The PDK used here is ASAP7 with modified .lib files: the timing, capacitance and power values were changed, while the .lef, .gds and wire RC files are unchanged. All results below are for the modified .lib, and differ from what the original PDK gives.

**src/rtl/imem_fetch_ctrl_pkg.sv**
```systemverilog
// imem_pkg: shared FSM state encoding and instruction-memory sizing
package imem_pkg;
  localparam int INST_W = 32;
  localparam int DEFAULT_MEM_SIZE = 16;
  typedef enum logic [1:0] {IDLE = 2'd0, RUN = 2'd1, HALT = 2'd2} state_t;
endpackage

```
**src/rtl/imem_fetch_ctrl_if.sv**
```systemverilog
// imem_fetch_ctrl_if: memory read port, decode handshake and redirect bundle
interface imem_fetch_ctrl_if #(parameter int ADDR_W = 32);
  import imem_pkg::*;
  logic [ADDR_W-1:0] imem_addr;
  logic [INST_W-1:0] imem_rdata;
  logic [INST_W-1:0] inst;
  logic [ADDR_W-1:0] inst_pc;
  logic inst_valid;
  logic inst_ready;
  logic redirect_valid;
  logic [ADDR_W-1:0] redirect_pc;
  modport master (
    output imem_addr, inst, inst_pc, inst_valid,
    input  imem_rdata, inst_ready, redirect_valid, redirect_pc
  );
  modport slave (
    input  imem_addr, inst, inst_pc, inst_valid,
    output imem_rdata, inst_ready, redirect_valid, redirect_pc
  );
endinterface

```
**src/rtl/imem_fetch_ctrl_pc_next.sv**
```systemverilog
// imem_pc_next: sequential/redirect next-PC and bounds check (IMEM_BOUNDS_HALT_EN selects halt vs wrap)
module imem_pc_next #(
  parameter int MEM_SIZE = 16,
  parameter int ADDR_W = 32
) (
  input  logic [ADDR_W-1:0] pc,
  input  logic [ADDR_W-1:0] redirect_pc,
  output logic [ADDR_W-1:0] seq_pc,
  output logic [ADDR_W-1:0] tgt_pc,
  output logic              oob
);
`ifdef IMEM_BOUNDS_HALT_EN
  assign seq_pc = pc + ADDR_W'(1);
  assign tgt_pc = redirect_pc;
  assign oob = pc >= ADDR_W'(MEM_SIZE);
`else
  assign seq_pc = (pc == ADDR_W'(MEM_SIZE - 1)) ? '0 : pc + ADDR_W'(1);
  assign tgt_pc = redirect_pc % ADDR_W'(MEM_SIZE);
  assign oob = 1'b0;
`endif
endmodule

```
**src/rtl/imem_fetch_ctrl.sv**
```systemverilog
// imem_fetch_ctrl: PC owner and fetch FSM feeding decode (IMEM_BOUNDS_HALT_EN enables end-of-program halt)
module imem_fetch_ctrl
  import imem_pkg::*;
#(
  parameter int MEM_SIZE = DEFAULT_MEM_SIZE,
  parameter int ADDR_W = 32,
  parameter int unsigned RESET_PC = 0
) (
  input  logic clk,
  input  logic rst_n,
  input  logic start,
  output logic halted,
  imem_fetch_ctrl_if.master bus
);
  state_t state_q, state_d;
  logic [ADDR_W-1:0] pc_q, pc_d, inst_pc_q, inst_pc_d, seq_pc, tgt_pc;
  logic [INST_W-1:0] inst_q, inst_d;
  logic valid_q, valid_d, oob, fire;

  imem_pc_next #(.MEM_SIZE(MEM_SIZE), .ADDR_W(ADDR_W)) u_pc_next (
    .pc(pc_q),
    .redirect_pc(bus.redirect_pc),
    .seq_pc(seq_pc),
    .tgt_pc(tgt_pc),
    .oob(oob)
  );

  assign fire = !valid_q || bus.inst_ready;
  assign bus.imem_addr = pc_q;
  assign bus.inst = inst_q;
  assign bus.inst_pc = inst_pc_q;
  assign bus.inst_valid = valid_q;
  assign halted = state_q == HALT;

  // next state: redirect beats fetch/stall; a fire past the end halts instead of capturing
  always_comb begin
    state_d = state_q;
    pc_d = pc_q;
    inst_d = inst_q;
    inst_pc_d = inst_pc_q;
    valid_d = valid_q;
    case (state_q)
      IDLE: if (start) begin
        state_d = RUN;
        pc_d = ADDR_W'(RESET_PC);
      end
      RUN: if (bus.redirect_valid) begin
        pc_d = tgt_pc;
        valid_d = 1'b0;
      end else if (fire && oob) begin
        state_d = HALT;
        valid_d = 1'b0;
      end else if (fire) begin
        inst_d = bus.imem_rdata;
        inst_pc_d = pc_q;
        valid_d = 1'b1;
        pc_d = seq_pc;
      end
      HALT: valid_d = bus.inst_ready ? 1'b0 : valid_q;
      default: state_d = IDLE;
    endcase
  end

  // state and output register; reset drops any in-flight instruction
  always_ff @(posedge clk or negedge rst_n) begin
    if (!rst_n) begin
      state_q <= IDLE;
      pc_q <= ADDR_W'(RESET_PC);
      inst_q <= '0;
      inst_pc_q <= '0;
      valid_q <= 1'b0;
    end else begin
      state_q <= state_d;
      pc_q <= pc_d;
      inst_q <= inst_d;
      inst_pc_q <= inst_pc_d;
      valid_q <= valid_d;
    end
  end
endmodule

```
**src/flat_wrapper.sv**
```systemverilog
// flat-port wrapper written by rule: the top's interface ports become plain ports
module imem_fetch_ctrl_flat import imem_pkg::*;
#(
  parameter int MEM_SIZE = DEFAULT_MEM_SIZE,
  parameter int ADDR_W = 32,
  parameter int unsigned RESET_PC = 0
)
  (clk, rst_n, start, halted, bus_imem_addr, bus_inst, bus_inst_pc, bus_inst_valid, bus_imem_rdata, bus_inst_ready, bus_redirect_valid, bus_redirect_pc);
  imem_fetch_ctrl_if #(.ADDR_W(ADDR_W)) bus_i ();
  input  logic clk;
  input  logic rst_n;
  input  logic start;
  output logic halted;
  output wire logic [$bits(bus_i.imem_addr)-1:0] bus_imem_addr;
  output wire logic [$bits(bus_i.inst)-1:0] bus_inst;
  output wire logic [$bits(bus_i.inst_pc)-1:0] bus_inst_pc;
  output wire logic [$bits(bus_i.inst_valid)-1:0] bus_inst_valid;
  input wire logic [$bits(bus_i.imem_rdata)-1:0] bus_imem_rdata;
  input wire logic [$bits(bus_i.inst_ready)-1:0] bus_inst_ready;
  input wire logic [$bits(bus_i.redirect_valid)-1:0] bus_redirect_valid;
  input wire logic [$bits(bus_i.redirect_pc)-1:0] bus_redirect_pc;
  assign bus_imem_addr = bus_i.imem_addr;
  assign bus_inst = bus_i.inst;
  assign bus_inst_pc = bus_i.inst_pc;
  assign bus_inst_valid = bus_i.inst_valid;
  assign bus_i.imem_rdata = bus_imem_rdata;
  assign bus_i.inst_ready = bus_inst_ready;
  assign bus_i.redirect_valid = bus_redirect_valid;
  assign bus_i.redirect_pc = bus_redirect_pc;
  imem_fetch_ctrl #(.MEM_SIZE(MEM_SIZE), .ADDR_W(ADDR_W), .RESET_PC(RESET_PC)) u_core (.clk(clk), .rst_n(rst_n), .start(start), .halted(halted), .bus(bus_i));
endmodule
```
**config.mk**
```make
export PLATFORM = asap7
export DESIGN_NAME = imem_fetch_ctrl_flat
export DESIGN_NICKNAME = d
export VERILOG_FILES = /design/src/rtl/imem_fetch_ctrl_pkg.sv /design/src/rtl/imem_fetch_ctrl_if.sv /design/src/rtl/imem_fetch_ctrl_pc_next.sv /design/src/rtl/imem_fetch_ctrl.sv /design/src/flat_wrapper.sv
export SDC_FILE = /design/constraint.sdc
export NUM_CORES = 1
export LEC_CHECK = 0
export BC_NLDM_LIB_FILES = /design/modified/asap7sc7p5t_AO_RVT_FF_nldm_211120.lib /design/modified/asap7sc7p5t_INVBUF_RVT_FF_nldm_220122.lib /design/modified/asap7sc7p5t_OA_RVT_FF_nldm_211120.lib /design/modified/asap7sc7p5t_SIMPLE_RVT_FF_nldm_211120.lib /design/modified/asap7sc7p5t_SEQ_RVT_FF_nldm_220123.lib
export BUFFER_PORTS_ARGS = -buffer_cell BUFx4_ASAP7_75t_R
export CAP_MARGIN = 20
export CELL_PAD_IN_SITES_DETAIL_PLACEMENT = 1
export CELL_PAD_IN_SITES_GLOBAL_PLACEMENT = 2
export CORE_MARGIN = 1
export CORE_UTILIZATION = 37
export CORNER = BC
export DETAILED_ROUTE_END_ITERATION = 8
export PLACE_DENSITY_LB_ADDON = 0.1
export SYNTH_ARGS = -nofsm -noshare
export SYNTH_HDL_FRONTEND = slang
export SYNTH_SLANG_ARGS = --single-unit
```
**constraint.sdc**
```tcl
# times in ps, capacitances in fF
create_clock -name clk -period 235 [get_ports clk]
set_input_delay 47 -clock clk [delete_from_list [all_inputs] [get_ports clk]]
set_output_delay 47 -clock clk [all_outputs]
set_load 2 [all_outputs]
```
**asap7_excerpts/config.mk**
```make
# Some lines of asap7/config.mk
# A value set with ?= is a default, which the design's own settings replace.
export DONT_USE_CELLS          = *x1p*_ASAP7* *xp*_ASAP7*
export DONT_USE_CELLS          += SDF* ICG*
export IO_PLACER_H             ?= M4
export IO_PLACER_V             ?= M5
export PLACE_DENSITY ?= 0.60
export MIN_ROUTING_LAYER       ?= M2
export MIN_CLK_ROUTING_LAYER   ?= M4
export MAX_ROUTING_LAYER       ?= M7
```
**asap7_excerpts/tech.lef**
```lef
# Some lines of asap7/lef/asap7_tech_1x_201209.lef
LAYER M1
  TYPE ROUTING ;
  DIRECTION VERTICAL ;
  PITCH 0.036 ;
  WIDTH 0.018 ;
END M1
LAYER M2
  TYPE ROUTING ;
  DIRECTION HORIZONTAL ;
  WIDTH 0.018 ;
  PITCH 0.045 0.036 ;
END M2
LAYER M3
  TYPE ROUTING ;
  DIRECTION VERTICAL ;
  PITCH 0.036 ;
  WIDTH 0.018 ;
END M3
LAYER M4
  TYPE ROUTING ;
  DIRECTION HORIZONTAL ;
  PITCH 0.048 ;
  WIDTH 0.024 ;
END M4
LAYER M5
  TYPE ROUTING ;
  DIRECTION VERTICAL ;
  PITCH 0.048 ;
  WIDTH 0.024 ;
END M5
LAYER M6
  TYPE ROUTING ;
  DIRECTION HORIZONTAL ;
  PITCH 0.064 ;
  WIDTH 0.032 ;
END M6
LAYER M7
  TYPE ROUTING ;
  DIRECTION VERTICAL ;
  PITCH 0.064 ;
  WIDTH 0.032 ;
  TYPE ROUTING ;
  DIRECTION VERTICAL ;
END M7
# Some lines of asap7/lef/asap7sc7p5t_28_R_1x_220121a.lef
SITE asap7sc7p5t
  CLASS CORE ;
  SIZE 0.054 BY 0.270 ;
END asap7sc7p5t
```
**asap7_excerpts/setRC.tcl**
```tcl
# Some lines of asap7/setRC.tcl
# kohm/um and fF/um, for estimates until the routed wires are extracted.
set_layer_rc -layer M2 -resistance 4.62311E-02 -capacitance 1.84542E-01
set_layer_rc -layer M3 -resistance 3.63251E-02 -capacitance 1.53955E-01
set_layer_rc -layer M4 -resistance 2.03083E-02 -capacitance 1.89434E-01
set_layer_rc -layer M5 -resistance 1.93005E-02 -capacitance 1.71593E-01
set_layer_rc -layer M6 -resistance 1.18619E-02 -capacitance 1.76146E-01
set_layer_rc -layer M7 -resistance 1.25311E-02 -capacitance 1.47030E-01
set_wire_rc -signal -resistance 3.23151E-02 -capacitance 1.73323E-01
set_wire_rc -clock -resistance 5.13971E-02 -capacitance 1.44549E-01
```
**asap7_excerpts/modified/cells.lib**
```liberty
/* modified .lib (not the original values) */
/* Excerpt of the modified library that the flow read. It holds, for a selection of cell families,
   the type with the most total area after synthesis of the first run. It also covers part of the
   worst setup path after synthesis of the first run. Some of that path's arcs have their delay
   table, with only the index points near the path's slews and loads. Where several tables fit an
   arc's edges, the slowest sets its delay; tables that set no delay on this path are left out. The
   other tables are samples, cut to their first index points. Units and nominal conditions, the same
   in each file, are given once. Other cells, attributes and tables are omitted. */
/* /design/modified/asap7sc7p5t_AO_RVT_FF_nldm_211120.lib (modified) */
library (asap7sc7p5t_AO_RVT_FF_nldm_211120) {
  delay_model : table_lookup;
  capacitive_load_unit (1,ff);
  leakage_power_unit : "1pW";
  time_unit : "1ps";
  voltage_unit : "1V";
  input_threshold_pct_fall : 50;
  input_threshold_pct_rise : 50;
  nom_voltage : 0.77;
  output_threshold_pct_fall : 50;
  output_threshold_pct_rise : 50;
  slew_lower_threshold_pct_fall : 10;
  slew_lower_threshold_pct_rise : 10;
  slew_upper_threshold_pct_fall : 90;
  slew_upper_threshold_pct_rise : 90;
  lu_table_template (delay_template_7x7_x1) {
    variable_1 : input_net_transition;
    variable_2 : total_output_net_capacitance;
  }
  cell (AO21x1_ASAP7_75t_R) {
    area : 0.08748;
    leakage_power () {
      value : 66.4322;
    }
    pin (Y) {
      direction : output;
      function : "(A1 * A2) + (B)";
      timing () {
        related_pin : "A1";
        timing_sense : positive_unate;
        timing_type : combinational;
        cell_rise (delay_template_7x7_x1) {
          index_1 ("5, 10, 20");
          index_2 ("0.72, 1.44, 2.88");
          values ( \
            "13.6591, 16.1789, 20.6923", \
            "14.6317, 17.1556, 21.663", \
            "16.242, 18.8121, 23.3674" \
          );
        }
      }
    }
    pin (A1) {
      direction : input;
      capacitance : 0.576607;
    }
    pin (A2) {
      direction : input;
      capacitance : 0.589781;
    }
    pin (B) {
      direction : input;
      capacitance : 0.590051;
    }
  }
}
/* /design/modified/asap7sc7p5t_INVBUF_RVT_FF_nldm_220122.lib (modified) */
library (asap7sc7p5t_INVBUF_RVT_FF_nldm_211120) {
  lu_table_template (delay_template_7x7_x1) {
    variable_1 : input_net_transition;
    variable_2 : total_output_net_capacitance;
  }
  power_lut_template (power_template_7x7_x1) {
    variable_1 : input_transition_time;
    variable_2 : total_output_net_capacitance;
  }
  cell (BUFx2_ASAP7_75t_R) {
    area : 0.0729;
    leakage_power () {
      value : 86.1088;
    }
    pin (Y) {
      direction : output;
      function : "A";
      timing () {
        related_pin : "A";
        timing_sense : positive_unate;
        timing_type : combinational;
        cell_rise (delay_template_7x7_x1) {
          index_1 ("5, 10");
          index_2 ("2.88, 5.76");
          values ( \
            "12.2681, 15.59", \
            "13.5123, 16.8363" \
          );
        }
      }
    }
    pin (A) {
      direction : input;
      capacitance : 0.398159;
    }
  }
  cell (INVx1_ASAP7_75t_R) {
    area : 0.04374;
    leakage_power () {
      value : 20.8744;
    }
    pin (Y) {
      direction : output;
      function : "!A";
      timing () {
        related_pin : "A";
        timing_sense : negative_unate;
        timing_type : combinational;
        cell_rise (delay_template_7x7_x1) {
          index_1 ("5, 10");
          index_2 ("0.72, 1.44");
          values ( \
            "5.40546, 7.46082", \
            "6.94372, 9.21103" \
          );
        }
      }
      internal_power () {
        related_pin : "A";
        rise_power (power_template_7x7_x1) {
          index_1 ("5, 10");
          index_2 ("0.72, 1.44");
          values ( \
            "0.146747, 0.151136", \
            "0.141292, 0.143934" \
          );
        }
      }
    }
    pin (A) {
      direction : input;
      capacitance : 0.471764;
    }
  }
}
/* /design/modified/asap7sc7p5t_OA_RVT_FF_nldm_211120.lib (modified) */
library (asap7sc7p5t_OA_RVT_FF_nldm_211120) {
  lu_table_template (delay_template_7x7_x1) {
    variable_1 : input_net_transition;
    variable_2 : total_output_net_capacitance;
  }
  cell (OA21x2_ASAP7_75t_R) {
    area : 0.10206;
    leakage_power () {
      value : 99.4501;
    }
    pin (Y) {
      direction : output;
      function : "(A1 * B) + (A2 * B)";
      timing () {
        related_pin : "B";
        timing_sense : positive_unate;
        timing_type : combinational;
        when : "(A1 * !A2)";
        cell_rise (delay_template_7x7_x1) {
          index_1 ("5, 10");
          index_2 ("1.44, 2.88");
          values ( \
            "12.0032, 13.8909", \
            "12.6826, 14.5691" \
          );
        }
      }
    }
    pin (A1) {
      direction : input;
      capacitance : 0.426666;
    }
    pin (A2) {
      direction : input;
      capacitance : 0.447458;
    }
    pin (B) {
      direction : input;
      capacitance : 0.439061;
    }
  }
}
/* /design/modified/asap7sc7p5t_SIMPLE_RVT_FF_nldm_211120.lib (modified) */
library (asap7sc7p5t_SIMPLE_RVT_FF_nldm_250407) {
  lu_table_template (delay_template_7x7) {
    variable_1 : input_net_transition;
    variable_2 : total_output_net_capacitance;
  }
  power_lut_template (power_template_7x7) {
    variable_1 : input_transition_time;
    variable_2 : total_output_net_capacitance;
  }
  cell (AND2x2_ASAP7_75t_R) {
    area : 0.08748;
    cell_leakage_power : 76.7672;
    leakage_power () {
      value : 76.7672;
    }
    pin (Y) {
      direction : output;
      function : "(A * B)";
    }
    pin (A) {
      direction : input;
      capacitance : 0.407179;
    }
    pin (B) {
      direction : input;
      capacitance : 0.415448;
    }
  }
  cell (AND2x4_ASAP7_75t_R) {
    area : 0.1458;
    pin (Y) {
      direction : output;
      function : "(A * B)";
      timing () {
        related_pin : "B";
        timing_sense : positive_unate;
        timing_type : combinational;
        cell_rise (delay_template_7x7) {
          index_1 ("5, 10");
          index_2 ("2.88, 5.76");
          values ( \
            "13.2062, 15.5525", \
            "14.5759, 16.9185" \
          );
        }
      }
    }
    pin (A) {
      direction : input;
      capacitance : 0.812369;
    }
    pin (B) {
      direction : input;
      capacitance : 0.782856;
    }
  }
  cell (AND5x1_ASAP7_75t_R) {
    area : 0.11664;
    pin (Y) {
      direction : output;
      function : "(A * B * C * D * E)";
      timing () {
        related_pin : "A";
        timing_sense : positive_unate;
        timing_type : combinational;
        cell_rise (delay_template_7x7) {
          index_1 ("10, 20, 40");
          index_2 ("5.76, 11.52");
          values ( \
            "37.4504, 52.4168", \
            "39.8198, 54.8008", \
            "43.8337, 58.8627" \
          );
        }
      }
    }
    pin (A) {
      direction : input;
      capacitance : 0.407362;
    }
    pin (B) {
      direction : input;
      capacitance : 0.375148;
    }
    pin (C) {
      direction : input;
      capacitance : 0.374131;
    }
    pin (D) {
      direction : input;
      capacitance : 0.373899;
    }
    pin (E) {
      direction : input;
      capacitance : 0.403492;
    }
  }
  cell (NAND2x1_ASAP7_75t_R) {
    area : 0.08748;
    cell_leakage_power : 62.0694;
    leakage_power () {
      value : 62.0694;
    }
    pin (Y) {
      direction : output;
      function : "(!A) + (!B)";
      timing () {
        related_pin : "A";
        timing_sense : negative_unate;
        timing_type : combinational;
        cell_rise (delay_template_7x7) {
          index_1 ("5, 10, 20");
          index_2 ("0.72, 1.44, 2.88");
          values ( \
            "5.42846, 6.83004, 9.55451", \
            "6.57579, 7.98574, 10.7288", \
            "8.60601, 10.2836, 13.1348" \
          );
        }
      }
    }
    pin (A) {
      direction : input;
      capacitance : 0.992662;
    }
    pin (B) {
      direction : input;
      capacitance : 0.994106;
    }
  }
  cell (NOR2x1_ASAP7_75t_R) {
    area : 0.08748;
    cell_leakage_power : 31.1936;
    leakage_power () {
      value : 31.1936;
    }
    pin (Y) {
      direction : output;
      function : "(!A * !B)";
      timing () {
        related_pin : "A";
        timing_sense : negative_unate;
        timing_type : combinational;
        cell_rise (delay_template_7x7) {
          index_1 ("5, 10, 20");
          index_2 ("0.72, 1.44");
          values ( \
            "5.69748, 7.28375", \
            "6.72087, 8.35777", \
            "8.03932, 9.99096" \
          );
        }
      }
    }
    pin (A) {
      direction : input;
      capacitance : 1.04586;
    }
    pin (B) {
      direction : input;
      capacitance : 1.06002;
    }
  }
  cell (OR3x1_ASAP7_75t_R) {
    area : 0.08748;
    cell_leakage_power : 87.368;
    leakage_power () {
      value : 87.368;
    }
    pin (Y) {
      direction : output;
      function : "(A) + (B) + (C)";
      internal_power () {
        related_pin : "C";
        rise_power (power_template_7x7) {
          index_1 ("5, 10");
          index_2 ("0.72, 1.44");
          values ( \
            "0.26187, 0.270439", \
            "0.25535, 0.262165" \
          );
        }
      }
    }
    pin (A) {
      direction : input;
      capacitance : 0.47066;
    }
    pin (B) {
      direction : input;
      capacitance : 0.441495;
    }
    pin (C) {
      direction : input;
      capacitance : 0.465313;
    }
  }
  cell (OR4x1_ASAP7_75t_R) {
    area : 0.10206;
    pin (Y) {
      direction : output;
      function : "(A) + (B) + (C) + (D)";
      timing () {
        related_pin : "C";
        timing_sense : positive_unate;
        timing_type : combinational;
        cell_rise (delay_template_7x7) {
          index_1 ("10, 20");
          index_2 ("0.72, 1.44, 2.88");
          values ( \
            "9.88685, 11.5519, 14.6724", \
            "11.7578, 13.4446, 16.5734" \
          );
        }
      }
    }
    pin (A) {
      direction : input;
      capacitance : 0.47299;
    }
    pin (B) {
      direction : input;
      capacitance : 0.441824;
    }
    pin (C) {
      direction : input;
      capacitance : 0.44088;
    }
    pin (D) {
      direction : input;
      capacitance : 0.453919;
    }
  }
  cell (TIEHIx1_ASAP7_75t_R) {
    area : 0.04374;
    cell_leakage_power : 0.959979;
    leakage_power () {
      value : 0.959979;
    }
    pin (H) {
      direction : output;
      function : "1";
    }
  }
  cell (XNOR2x2_ASAP7_75t_R) {
    area : 0.16038;
    cell_leakage_power : 129.667;
    leakage_power () {
      value : 129.667;
    }
    pin (Y) {
      direction : output;
      function : "(A * B) + (!A * !B)";
      timing () {
        related_pin : "B";
        timing_sense : non_unate;
        timing_type : combinational;
        cell_rise (delay_template_7x7) {
          index_1 ("10, 20, 40");
          index_2 ("1.44, 2.88");
          values ( \
            "18.0508, 19.9317", \
            "20.2373, 22.117", \
            "23.2267, 25.1083" \
          );
        }
      }
    }
    pin (A) {
      direction : input;
      capacitance : 0.81168;
    }
    pin (B) {
      direction : input;
      capacitance : 0.760755;
    }
  }
}
/* /design/modified/asap7sc7p5t_SEQ_RVT_FF_nldm_220123.lib (modified) */
library (asap7sc7p5t_SEQ_RVT_FF_nldm_220123) {
  lu_table_template (delay_template_7x7) {
    variable_1 : input_net_transition;
    variable_2 : total_output_net_capacitance;
  }
  power_lut_template (passive_power_template_7x1) {
    variable_1 : input_transition_time;
  }
  cell (DFFASRHQNx1_ASAP7_75t_R) {
    area : 0.37908;
    leakage_power () {
      value : 190.671;
    }
    pin (QN) {
      direction : output;
      function : "IQN";
      timing () {
        related_pin : "CLK";
        timing_sense : non_unate;
        timing_type : rising_edge;
        cell_rise (delay_template_7x7) {
          index_1 ("5, 10");
          index_2 ("0.72, 1.44");
          values ( \
            "23.6441, 25.9045", \
            "24.6138, 26.8806" \
          );
        }
      }
    }
    pin (CLK) {
      direction : input;
      capacitance : 0.367301;
      internal_power () {
        when : "(!D * !RESETN * !SETN * !QN)";
        rise_power (passive_power_template_7x1) {
          index_1 ("5, 10, 20");
          values ( \
            "0.270945, 0.267025, 0.263227" \
          );
        }
      }
    }
    pin (D) {
      direction : input;
      capacitance : 0.455103;
    }
    pin (RESETN) {
      direction : input;
      capacitance : 0.586124;
    }
    pin (SETN) {
      direction : input;
      capacitance : 0.850056;
    }
    ff (IQN,IQNN) {
      clear : "!SETN";
      clocked_on : "CLK";
      next_state : "!D";
      preset : "!RESETN";
    }
  }
}
```
Results with the modified .lib:
# Yosys cells after proc, flatten, opt, wreduce, memory -nomap -nowiden
# Cells that the tools add are included.
# op_classes
n_addsub	1
n_eq_ne	6
mux	11
bitwise	2
n_reduce_logical	10
# ops
cell	n
2-to-1 mux 32 bit	4
case mux 32 bit (2 select lines)	1
adder 32 x 1 -> 32 bit (second input constant)	1
== test 32 x 4 -> 1 bit (second input constant)	1
AND reduction 3 bit	3
case mux 2 bit (2 select lines)	1
nonzero test 2 bit	2
2-to-1 mux 1 bit	3
inequality test 3 x 2 -> 1 bit (second input constant)	1
== test 2 x 1 -> 1 bit (second input constant)	1
== test 2 bit (second input constant)	1
logical NOT 2 bit	1
2-to-1 mux 2 bit	1
inequality test 2 x 1 -> 1 bit (second input constant)	1
inequality test 2 bit (second input constant)	1
NOT 1 bit	2
case mux 1 bit (2 select lines)	1
AND reduction 2 bit	1
OR reduction 2 bit	1
logical NOT 1 bit	1
logical OR 1 bit	1
# word_totals
regBits	99
inputBits	69
output_inout_bits	98
wordCells	35

# Longest topological paths before layout
# Gate-level depths: netlist of the first run.
# logic_depth
depth_word	5
ltp_mapped	8
mapped_depth_nobuf	5

# Cells and area by module
# A second synthesis of the first run with hierarchy kept.
# unflattened
cells_unflattened	634
hier_area_um2	85.001
# by_module_without_submodules
module	instances	cells_per_inst	area_per_inst_um2	seq_area_each_um2
imem_fetch_ctrl	1	504	70.859	37.529
imem_pc_next	1	130	14.143	0.000

# Least setup slack after synthesis of the first run
# No wires, ideal clock.
# synth_timing
path_kind	input to register
start	input port bus_redirect_valid
end	register u_core.pc_q[21] (netlist: u_core.bus.imem_addr[21])
setup_time_ps	9.3
t_arrival_ps	151.5
t_required_ps	225.7
setup_slack_ps	74.2
stages	7
n_path_buf	2
cell_sequence	BUFx2 -> OR4x1 -> OA21x2 -> BUFx2 -> AND5x1 -> XNOR2x2 -> AND2x4
# synth_via
elab_chain_len	2
word_cells_on_any_way	4
cone_classes	1 x eq/ne; 2 x mux; 1 x reduce/logical
# synth_rtl
item	line_no	rtl
start, declared	flat_wrapper.sv:20	input wire logic [$bits(bus_i.redirect_valid)-1:0] bus_redirect_valid;
inequality test 3 x 2 -> 1 bit (no line) / 2-to-1 mux 32 bit (equally long branches)	--	
AND reduction 3 bit (no line) / case mux 32 bit (2 select lines) (equally long branches)	--	
end signal, assigned	imem_fetch_ctrl.sv:68	pc_q <= ADDR_W'(RESET_PC);
end signal, assigned	imem_fetch_ctrl.sv:74	pc_q <= pc_d;
end, declared	imem_fetch_ctrl.sv:16	logic [ADDR_W-1:0] pc_q, pc_d, inst_pc_q, inst_pc_d, seq_pc, tgt_pc;
# Parallel ways exist; a longest one is shown, timed or not.
# A chain may end at the register's enable or synchronous reset.

# Final worst setup path of the first run
# layout_timing
start	register u_core.pc_q[19] (netlist: u_core.bus.imem_addr[19])
end	register u_core.pc_q[6] (netlist: u_core.bus.imem_addr[6])
# layout_via
elab_chain_len	5
# layout_rtl
item	line_no	rtl
== test 32 x 4 -> 1 bit	imem_fetch_ctrl_pc_next.sv:17	assign seq_pc = (pc == ADDR_W'(MEM_SIZE - 1)) ? '0 : pc + ADDR_W'(1);
2-to-1 mux 32 bit	imem_fetch_ctrl_pc_next.sv:17	
2-to-1 mux 32 bit	imem_fetch_ctrl.sv:53	end else if (fire) begin
2-to-1 mux 32 bit	imem_fetch_ctrl.sv:47	RUN: if (bus.redirect_valid) begin
case mux 32 bit (2 select lines)	imem_fetch_ctrl.sv:42	case (state_q)
# No other way between the ends. The select of a mux whose other input is x is not followed.

# Cells and area after synthesis of the first run, for the excerpt's cell types
# synth_cell_usage
lib_cell	n	total_area_um2
DFFASRHQNx1	98	37.150
OR3x1	51	4.461
INVx1	100	4.374
OA21x2	34	3.470
AND2x2	38	3.324
AO21x1	38	3.324
AND2x4	16	2.333
XNOR2x2	14	2.245
BUFx2	24	1.750
OR4x1	14	1.429
NOR2x1	7	0.612
AND5x1	5	0.583
NAND2x1	3	0.262
TIEHIx1	1	0.044
types not in the excerpt (17)	70	7.815
total	513	73.177

# Worst setup path after synthesis of the first run, arc by arc
# No wires, ideal clock.
# synth_launch
path_kind	input to register
input_arrival_ps	47.0
# synth_path_arcs
lib_cell	pins	edge_in_out	in_slew_ps	fanout	load_fF	cell_delay_ps	out_arrival_ps
BUFx2	A->Y	rise->rise	0.0	8	3.72	12.0	59.0
OR4x1	C->Y	rise->rise	11.4	2	1.39	11.7	70.7
OA21x2	B->Y	rise->rise	8.7	1	0.40	11.1	81.8
BUFx2	A->Y	rise->rise	4.3	8	5.33	14.9	96.8
AND5x1	A->Y	rise->rise	15.2	1	0.76	25.7	122.4
XNOR2x2	B->Y	rise->rise	11.8	1	0.78	17.6	140.0
AND2x4	B->Y	rise->rise	5.9	1	0.46	11.5	151.5
# synth_path_end
t_arrival_ps	151.5
t_required_ps	225.7
setup_slack_ps	74.2

Results with the modified .lib:
==> flow_metrics.tcl, run 1 <==
set metrics [dict create \
    crit_family "simple AND/OR/NAND/NOR gates" \
    synth_top_area_share_pct 50.8 \
    cp_common_cell "AND4x1" \
    grt_pass1_wl_mm 2.77 \
    yosys-top-cells-count "INVx1, DFFASRHQNx1, OR3x1" \
    fin_nets 802 \
    gp_congestion 0.538 \
    cp_slowest_cell "DFFASRHQNx1" \
    timing.slew.headroom_pct 57.9 \
    synthesis.area_um2 73.2 \
    drc_errors 0 \
    fp.dieArea_um2 258 \
    ys_ff_latch 98 \
    synth_largest_area_cell "DFFASRHQNx1" \
    status "completed" \
    synthXorXnorAreaFrac_pct 4.50 \
    wire_per_inst_um 2.11 \
    cp-end-kind "flip-flop" \
    dp_hpwl_mm 1.26 \
    num_rows 51 \
    fin_crit_ps 188 \
    htree_num_levels 3 \
    max_freq_mhz 5330 \
    synth_compound_area_share_pct 11.9 \
    report.final.setup_viol 0 \
    max_slew.worst_pin.slew_ps 135 \
    clock_sinks 98 \
    vias 5428 \
    clock_skew_ps 2.49 \
    synthAdderAreaFrac_pct 0 \
    async_flop_share_pct 100 \
    vias_per_cell 6.47 \
    num_antenna_cells 0 \
    ioPinCount 167 \
    grt_max_degree 99 \
    cp_data_required_time_ps 268 \
    grt_pass1_vias 5353 \
    syn_to_final_growth_pct 28.6 \
    synth_comb_area_leader "simple AND/OR/NAND/NOR gates" \
    dpl_cell_area_um2 92.3 \
    ir_drop_v 0.00334 \
    power_density_mw_per_mm2 10600 \
    cts_tree "built" \
    fillers 1306 \
    critPathKind "reg -> reg" \
    dp.cells 824 \
    core-area_um2 193 \
    hold_viol 0 \
    drive_gt1_share_pct 38.0 \
    final_cell_count_no_fill 839 \
    cts_root_buffer "BUFx4" \
    p_leak_nw 46.3 \
    insertion_delay_ps 37 \
    hold_buffers 0 \
    yosysUniqueCellTypes 31 \
    period_share_pct 79.8 \
    cp_max_fo 23 \
    start_kind "flip-flop" \
    yosysSeqAreaShare_pct 50.8 \
    maxCapViolations 0 \
    path_cells "AND4x1, AND5x1, AND4x1, OAI21x1, OA211x2" \
    rsz0062_at_grt "false" \
    critPathBufInv 0 \
    die_h_um 16.1 \
    setup_tns_ps 0 \
    drt_iter0_drc 122 \
    syn_avg_cell_area_um2 0.143 \
    initial_core_util_pct 38.0 \
    fp.dieW_um 16.1 \
    final_area_um2 94.1 \
    synthSimpleGateAreaFrac_pct 23.0 \
    min_path_type "in -> reg" \
    routed_wl_mm 1.77 \
    synthTopCellsByArea "DFFASRHQNx1, OR3x1, INVx1" \
    power.total_uw 997 \
    grt_overflow 0 \
    portBuffers 137 \
    cts_buffer_depth 2 \
    ys.warnings.count 1 \
    post-cts-setup-buffers 0 \
    dr.pass1.iters 3 \
    netlist_instances 513 \
    cts_buffers 9 \
    antenna_left 0 \
    cp.arrival_ps 221 \
    synth.most_common_cell "INVx1" \
    slowest_delay_ps 36 \
    synthFlopType "DFFASRHQNx1" \
    cts_resized 0 \
    clk_pin_slew_ps 15 \
    slew_viol_final 0 \
    grtUsageTotal_pct 8.32 \
]
[final timing paths]
check / endpoint / from / cells after the start / slack [ps]
worst max-delay path: u_core.bus.imem_addr[6] / u_core.bus.imem_addr[19] / 5 / 47
worst min-delay path: u_core.state_q[0] / start / 2 / 29
worst max register to register: u_core.bus.imem_addr[6] / u_core.bus.imem_addr[19] / 5 / 47
worst min register to register: u_core.bus.inst_pc[21] / u_core.bus.inst_pc[21] / 2 / 33
max in group asynchronous: u_core.bus.inst_pc[19] / rst_n / 1 / 169
min in group asynchronous: u_core.bus.inst[20] / rst_n / 1 / 32
[cells in the final DEF (no fill, tap or decap), types with 6 or more instances in the layout]
master / Yosys / layout
AND2x2: 38 / 38
AND2x4: 16 / 16
AND4x1: 7 / 7
AO21x1: 38 / 38
BUFx3: 4 / 7
BUFx4: 0 / 146
DFFASRHQNx1: 98 / 98
INVx1: 100 / 100
NOR2x1: 7 / 7
OA21x2: 34 / 34
OAI21x1: 9 / 9
OR2x2: 12 / 12
OR3x1: 51 / 51
OR4x1: 14 / 14
OR5x1: 9 / 9
TIEHIx1: 1 / 98
XNOR2x1: 6 / 6
XNOR2x2: 14 / 14
[final cells by class]
class	instances	area, um2	area share [%]
inverter	101	4.43	4.71
multi-input combinational	280	28.9	30.7
clock buffer	12	1.50	1.60
timing repair buffer	144	14.6	15.5
tie	99	4.33	4.60
tap	102	2.97	3.16
sequential	98	37.1	39.5
clock inverter	3	0.248	0.263
[state kept, by name (all words and copies together), names as in the netlist]
signal / cells
u_core.bus.imem_addr: 32
u_core.bus.inst: 32
u_core.state_q: 1
u_core.bus.inst_valid: 1
u_core.bus.inst_pc: 32
[worst register-to-register path: cells and delay by family, from the launching register on]
kind             cells  stage delay (ps)
AND/OR/NAND/NOR      3               79
AO/OA/AOI/OAI        2               69
flip-flops           1               36
[where the power goes]
part	switching, mW	internal (mW)	leakage, nW
logic	0.146	0.127	34.1
registers	0.0148	0.423	10.9
clock network	0.175	0.111	1.33
[routing by layer]
metal  track usage (%)  vias to the layer above  wire length, um
M4                1.81                       86              112
M2                18.9                     3091              706
M6                   0                        0                0
M3                17.2                      273              876
M1                   -                     1978                -
M7                   0                        -                0
M5                2.69                        0               73
[cells by family after synthesis]
family	count (synthesis)
and+or+nand+nor	172
buffers and inverters	133
DFF	98
AOI/OAI and AO/OA	88
xor gates and xnor gates	20
other	2
[metrics by stage]
step / setup slack (ps) / util, % / hold slack, ps
finish: 47.4 / 48.9 / 28.6
global route: 44.3 / 48.9 / 26.5
CTS: 48.6 / 48.9 / 26.5
detailed placement: 49.8 / 47.9 / 32.8
global placement: 51.7 / 47.9 / 32.6
floorplan: 74.2 / - / 31.4
No activity file was read; power rests on OpenSTA's default activity.
==> run 2: changes to the inputs <==
Settings changed: ABC_AREA from default to 1, CORE_UTILIZATION 37 to 31.
Clock period 235 ps to 160 ps, I/O delays scaled along.
Results with the modified .lib:
==> run 2 against run 1 <==
Compared with the run above: setup slack worse by 37 ps; critical path depth down 3; register-to-register slack got worse by 32 ps; total power is 43% higher; critical path type is now reg -> out.
==> flow_metrics.tcl, run 2 <==
set metrics [dict create \
    timing.slew.headroom_pct 74.4 \
    seqPwrFrac_pct 39.3 \
    dr.pass1.iters 3 \
    path_cells "INVx1, BUFx4" \
    cts_buffer_depth 2 \
    wire_per_inst_um 2.07 \
    syn_avg_cell_area_um2 0.128 \
    p_int_uw 924 \
    status "completed" \
    cp-end-kind "output port" \
    slowest_delay_ps 34 \
    synth_largest_area_cell "DFFASRHQNx1" \
    period_share_pct 93.3 \
    max_slew.worst_pin.slew_ps 81.9 \
    rsz0062_at_grt "false" \
    netlist_instances 679 \
    fp.dieArea_um2 351 \
    cp.arrival_ps 117 \
    dp_hpwl_mm 1.64 \
    num_antenna_cells 0 \
    cts_root_buffer "BUFx4" \
    clock_sinks 98 \
    preCtsSetupSlack_ps 8.28 \
    async_flop_share_pct 100 \
    wl_m2_um 930 \
    drt_iter0_drc 88 \
    synthAdderAreaFrac_pct 0 \
    post-cts-setup-buffers 0 \
    num_rows 61 \
    fp.dieW_um 18.7 \
    cp_slowest_cell "DFFASRHQNx1" \
    crit_family "buffers and inverters" \
    final_cell_mix "BUFx4, INVx1, DFFASRHQNx1, TIEHIx1, NAND2x1" \
    insertion_delay_ps 39 \
    synthFlopType "DFFASRHQNx1" \
    yosysSeqAreaShare_pct 42.8 \
    rrSetupSlack_ps 15 \
    fin_nets 963 \
    grt_pass1_vias 6077 \
    min_path_type "in -> async" \
    synthXorXnorAreaFrac_pct 2.25 \
    htree_num_levels 3 \
    dr_wl_m4_um 131 \
    synthSimpleGateAreaFrac_pct 30.5 \
    ys.warnings.count 1 \
    ys_ff_latch 98 \
    fillers 1777 \
    cts_tree "built" \
    power.total_mw 1.42 \
    p_leak_nw 49.1 \
    synthTopCellsByArea "DFFASRHQNx1, NAND2x1, AO21x1" \
    critPathBufInv 2 \
    die_h_um 18.7 \
    yosys-top-cells-count "INVx1, DFFASRHQNx1, NAND2x1" \
    initial_core_util_pct 31.6 \
    ioPinCount 167 \
    syn_to_final_growth_pct 25.6 \
    clk_pin_slew_ps 17 \
    yosysUniqueCellTypes 31 \
    grt_pass1_wl_mm 3.27 \
    max_freq_mhz 6700 \
    cts_resized 0 \
    fin_crit_ps 149 \
    setup_tns_ps 0 \
    report.final.setup_viol 0 \
    hold_buffers 0 \
    grt_max_degree 65 \
    gp_congestion 0.542 \
    p_sw_uw 497 \
    routed_wl_mm 2.12 \
    antenna_left 0 \
    layout_commonest_cell "BUFx4" \
    power_density_mw_per_mm2 13000 \
    slew_viol_final 0 \
    hold_viol 0 \
    cp_data_required_time_ps 128 \
    drc_errors 0 \
    vias_per_cell 6.05 \
    portBuffers 137 \
    clock_power_share_pct 36.6 \
    synth_top_area_share_pct 42.8 \
    clock_skew_ps 3.39 \
    dr_wl_m3_um 996 \
    final_area_um2 109 \
    cts_buffers 9 \
    synth.most_common_cell "INVx1" \
    synthesis.area_um2 86.8 \
    maxCapViolations 0 \
    r2r-start "u_core.bus.imem_addr[0]" \
    swShare_pct 35.0 \
    start_kind "flip-flop" \
    hold_ws_ps 5.73 \
    cp-startpoint "u_core.bus.imem_addr[14]" \
    vias 6182 \
    drive_gt1_share_pct 24.4 \
    cp_max_fo 5 \
    worst_slack_ps 10.8 \
    ir_drop_v 0.00522 \
    grtUsageTotal_pct 7.46 \
    synth_compound_area_share_pct 11.2 \
    critPathKind "reg -> out" \
    grt_overflow 0 \
    core-area_um2 275 \
    combinationalPowerShare_pct 24.1 \
    dpl_cell_area_um2 106 \
    synth_comb_area_leader "simple AND/OR/NAND/NOR gates" \
]
-- run 2: cell count changes after synthesis, moves of 33 or more --
cell	previous run	this run
INVx1	100	134
AND3x1	4	66
AND2x2	38	1
NOR2x1	7	66
OA21x2	34	1
OR3x1	51	0
NAND2x1	3	92
-- run 2: routing by layer --
metal	GRT usage (%)	share of wire, %	vias up
M1	-	-	2363
M2	18.2	44	3463
M3	14.6	47	274
M4	2.17	6.2	82
M5	1.62	2.8	0
M6	0	0	0
M7	0	0	-
-- run 2: path summary, 6_finish.rpt --
check / endpoint / cells after the start
max: bus_imem_addr[14] / 2
min: u_core.bus.inst_pc[20] / 1
max reg2reg: u_core.bus.imem_addr[15] / 8
min reg2reg: u_core.state_q[0] / 1
max in group asynchronous: u_core.bus.inst[29] / 2
min in group clk: u_core.bus.imem_addr[3] / 3
-- run 2: per-stage QoR --
step                utilization [%]  std cells
global placement               38.7       1005
floorplan                         -        776
CTS                            39.7       1021
finish                         39.7       1021
global route                   39.7       1021
detailed placement             38.7       1005
-- run 2: power groups by stage --
stage	logic, mW	clock network, mW	registers (mW)
2_1_floorplan	0.222	0	0.566
3_3_place_gp	0.344	0	0.572
3_5_place_dp	0.346	0	0.573
4_1_cts	0.347	0.536	0.560
5_1_grt	0.367	0.561	0.562
6_report	0.343	0.520	0.559
-- run 2: cell families after synthesis --
| family | Yosys count |
|---|---|
| and+or+nand+nor | 271 |
| buffers and inverters | 196 |
| AOI/OAI and AO/OA | 100 |
| DFF | 98 |
| xor gates and xnor gates | 12 |
| other | 2 |
-- run 2: area by class of cell --
class | instances | area (um2) | area share (%)
Sequential cell | 98 | 37.1 | 34.1
Clock inverter | 3 | 0.539 | 0.495
Timing Repair Buffer | 160 | 16.5 | 15.2
Clock buffer | 13 | 2.10 | 1.93
Inverter | 143 | 6.62 | 6.07
Tie cell | 99 | 4.33 | 3.97
Multi-Input combinational cell | 383 | 38.2 | 35.0
Tap cell | 122 | 3.56 | 3.26
==> run 3: changes to the inputs <==
Settings changed: CTS_BUF_LIST from default to BUFx16f_ASAP7_75t_R.
Results with the modified .lib:
==> run 3 against run 2 <==
Compared with the run above: count of clock-buffer cells in the layout is 2 lower; worst hold slack better by 10 ps; first-iteration DRC count is 6.8% higher; non-clock buffer count stayed put; design area is 1.4% higher; critical endpoint is now u_core.bus.imem_addr[15].
==> flow_metrics.tcl, run 3 (synthesis gave the netlist of run 2 again) <==
set metrics [dict create \
    syn_to_final_growth_pct 27.3 \
    fin_nets 963 \
    cp-end-kind "flip-flop" \
    combinationalPowerShare_pct 20.8 \
    rsz0062_at_grt "false" \
    ir_drop_v 0.00634 \
    clock_skew_ps 3.08 \
    dr.pass1.iters 2 \
    cts_resized 0 \
    grt_overflow 0 \
    cp_max_fo 4 \
    core-area_um2 275 \
    period_share_pct 90.4 \
    clock_sinks 98 \
    timing.slew.headroom_pct 72.1 \
    cp_common_cell "NAND2x1" \
    fin_crit_ps 145 \
    report.final.setup_viol 0 \
    cp_slowest_cell "DFFASRHQNx1" \
    vias_per_cell 6.06 \
    grt_max_degree 65 \
    gp_congestion 0.542 \
    vias 6185 \
    cts_tree "built" \
    p_sw_uw 541 \
    p_int_mw 1.11 \
    slew_viol_final 0 \
    num_antenna_cells 0 \
    initial_core_util_pct 31.6 \
    status "completed" \
    portBuffers 137 \
    fp.dieArea_um2 351 \
    seqPwrFrac_pct 34.2 \
    grt_pass1_vias 6067 \
    wire_per_inst_um 2.08 \
    antenna_left 0 \
    start_kind "flip-flop" \
    cts_buffers 9 \
    drt_iter0_drc 94 \
    die_h_um 18.7 \
    cts_root_buffer "BUFx16f" \
    cp.arrival_ps 163 \
    final_cell_count_no_fill 1021 \
    drive_gt1_share_pct 24.2 \
    final_cell_mix "BUFx4, INVx1, DFFASRHQNx1, TIEHIx1, NAND2x1" \
    dp_hpwl_mm 1.64 \
    power_density_mw_per_mm2 14900 \
    clock_power_share_pct 45.0 \
    layout_commonest_cell "BUFx4" \
    clk_pin_slew_ps 9 \
    wl_m2_um 938 \
    cts_buffer_depth 2 \
    min_path_type "in -> async" \
    hold_viol 0 \
    routed_wl_mm 2.13 \
    max_slew.worst_pin.slew_ps 89.3 \
    grtUsageTotal_pct 7.47 \
    insertion_delay_ps 29 \
    fillers 1761 \
    slowest_delay_ps 34 \
    dr_wl_m4_um 130 \
    grt_pass1_wl_mm 3.28 \
    cp_data_required_time_ps 178 \
    path_cells "NOR2x2, NAND2x1, INVx1, NAND2x1, NOR2x1, NAND2x1, XOR2x2, NOR2x2" \
    htree_num_levels 3 \
    fp.dieW_um 18.7 \
    setup_tns_ps 0 \
    drc_errors 0 \
    dp.cells 1005 \
    post-cts-setup-buffers 0 \
    hold_buffers 0 \
    num_rows 61 \
    p_leak_nw 50.8 \
    ioPinCount 167 \
    maxCapViolations 0 \
    dr_wl_m3_um 993 \
    critPathKind "reg -> reg" \
    swShare_pct 32.8 \
    max_freq_mhz 6920 \
]
run 3: cell types whose count changed in the layout (fill, tap and decap cells not counted), sizes merged:
cell and delta:
BUF -2, INV +2
run 3: path summary, 6_finish.rpt:
| kind | startpoint | end | slack, ps | cells past startpoint |
|---|---|---|---|---|
| worst max-delay path | u_core.bus.imem_addr[0] | u_core.bus.imem_addr[15] | 15 | 8 |
| worst min-delay path | rst_n | u_core.bus.inst_pc[20] | 16 | 1 |
| worst max register to register | u_core.bus.imem_addr[0] | u_core.bus.imem_addr[15] | 15 | 8 |
| worst min register to register | u_core.state_q[0] | u_core.state_q[0] | 29 | 1 |
| max in group asynchronous | rst_n | u_core.bus.inst[23] | 95 | 2 |
| min in group clk | bus_redirect_pc[3] | u_core.bus.imem_addr[3] | 19 | 3 |
run 3: power by group through the flow:
| stage | Sequential [mW] | Combinational, mW | Clock [mW] |
|---|---|---|---|
| finish | 0.565 | 0.343 | 0.744 |
| global route | 0.568 | 0.367 | 0.783 |
| CTS | 0.566 | 0.348 | 0.761 |
| detailed placement | 0.573 | 0.346 | 0 |
| global placement | 0.572 | 0.344 | 0 |
| floorplan | 0.566 | 0.222 | 0 |
run 3: through the flow:
step	hold slack (ps)	setup WS [ps]	utilization [%]	area, um2	power (mW)
finish	16.1	15.4	40.2	111	1.65
detailed placement	29.2	8.28	38.7	106	0.919
global route	16.3	8.15	40.2	111	1.72
floorplan	21.2	26.7	-	91.1	0.788
global placement	28.8	9.33	38.7	106	0.916
CTS	17.3	13.7	40.2	111	1.67
run 3: critical path, delay by kind of cell (launching register included):
family,cells,cell delay (ps)
XOR/XNOR,1,22
buffers and inverters,1,13
flip-flops,1,34
AND/OR/NAND/NOR,6,63
run 3: area by class of cell:
class                   instances  area, um2  share of cell area (%)
tie cells                      99       4.33                    3.92
well taps                     122       3.56                    3.22
clock buffers                  11       3.53                    3.19
clock inverters                 5      0.642                   0.580
inverters                     143       6.62                    5.99
flip-flops and latches         98       37.1                    33.6
repair buffers                160       16.5                    14.9
multi-input cells             383       38.2                    34.5
run 3: metal layers:
metal / vias up / global-route usage (%) / part of all wire [%]
M3: 275 / 14.5 / 47
M4: 85 / 2.19 / 6.1
M5: 0 / 1.69 / 3.0
M6: 0 / 0 / 0
M1: 2363 / - / -
M2: 3462 / 18.2 / 44
M7: - / 0 / 0
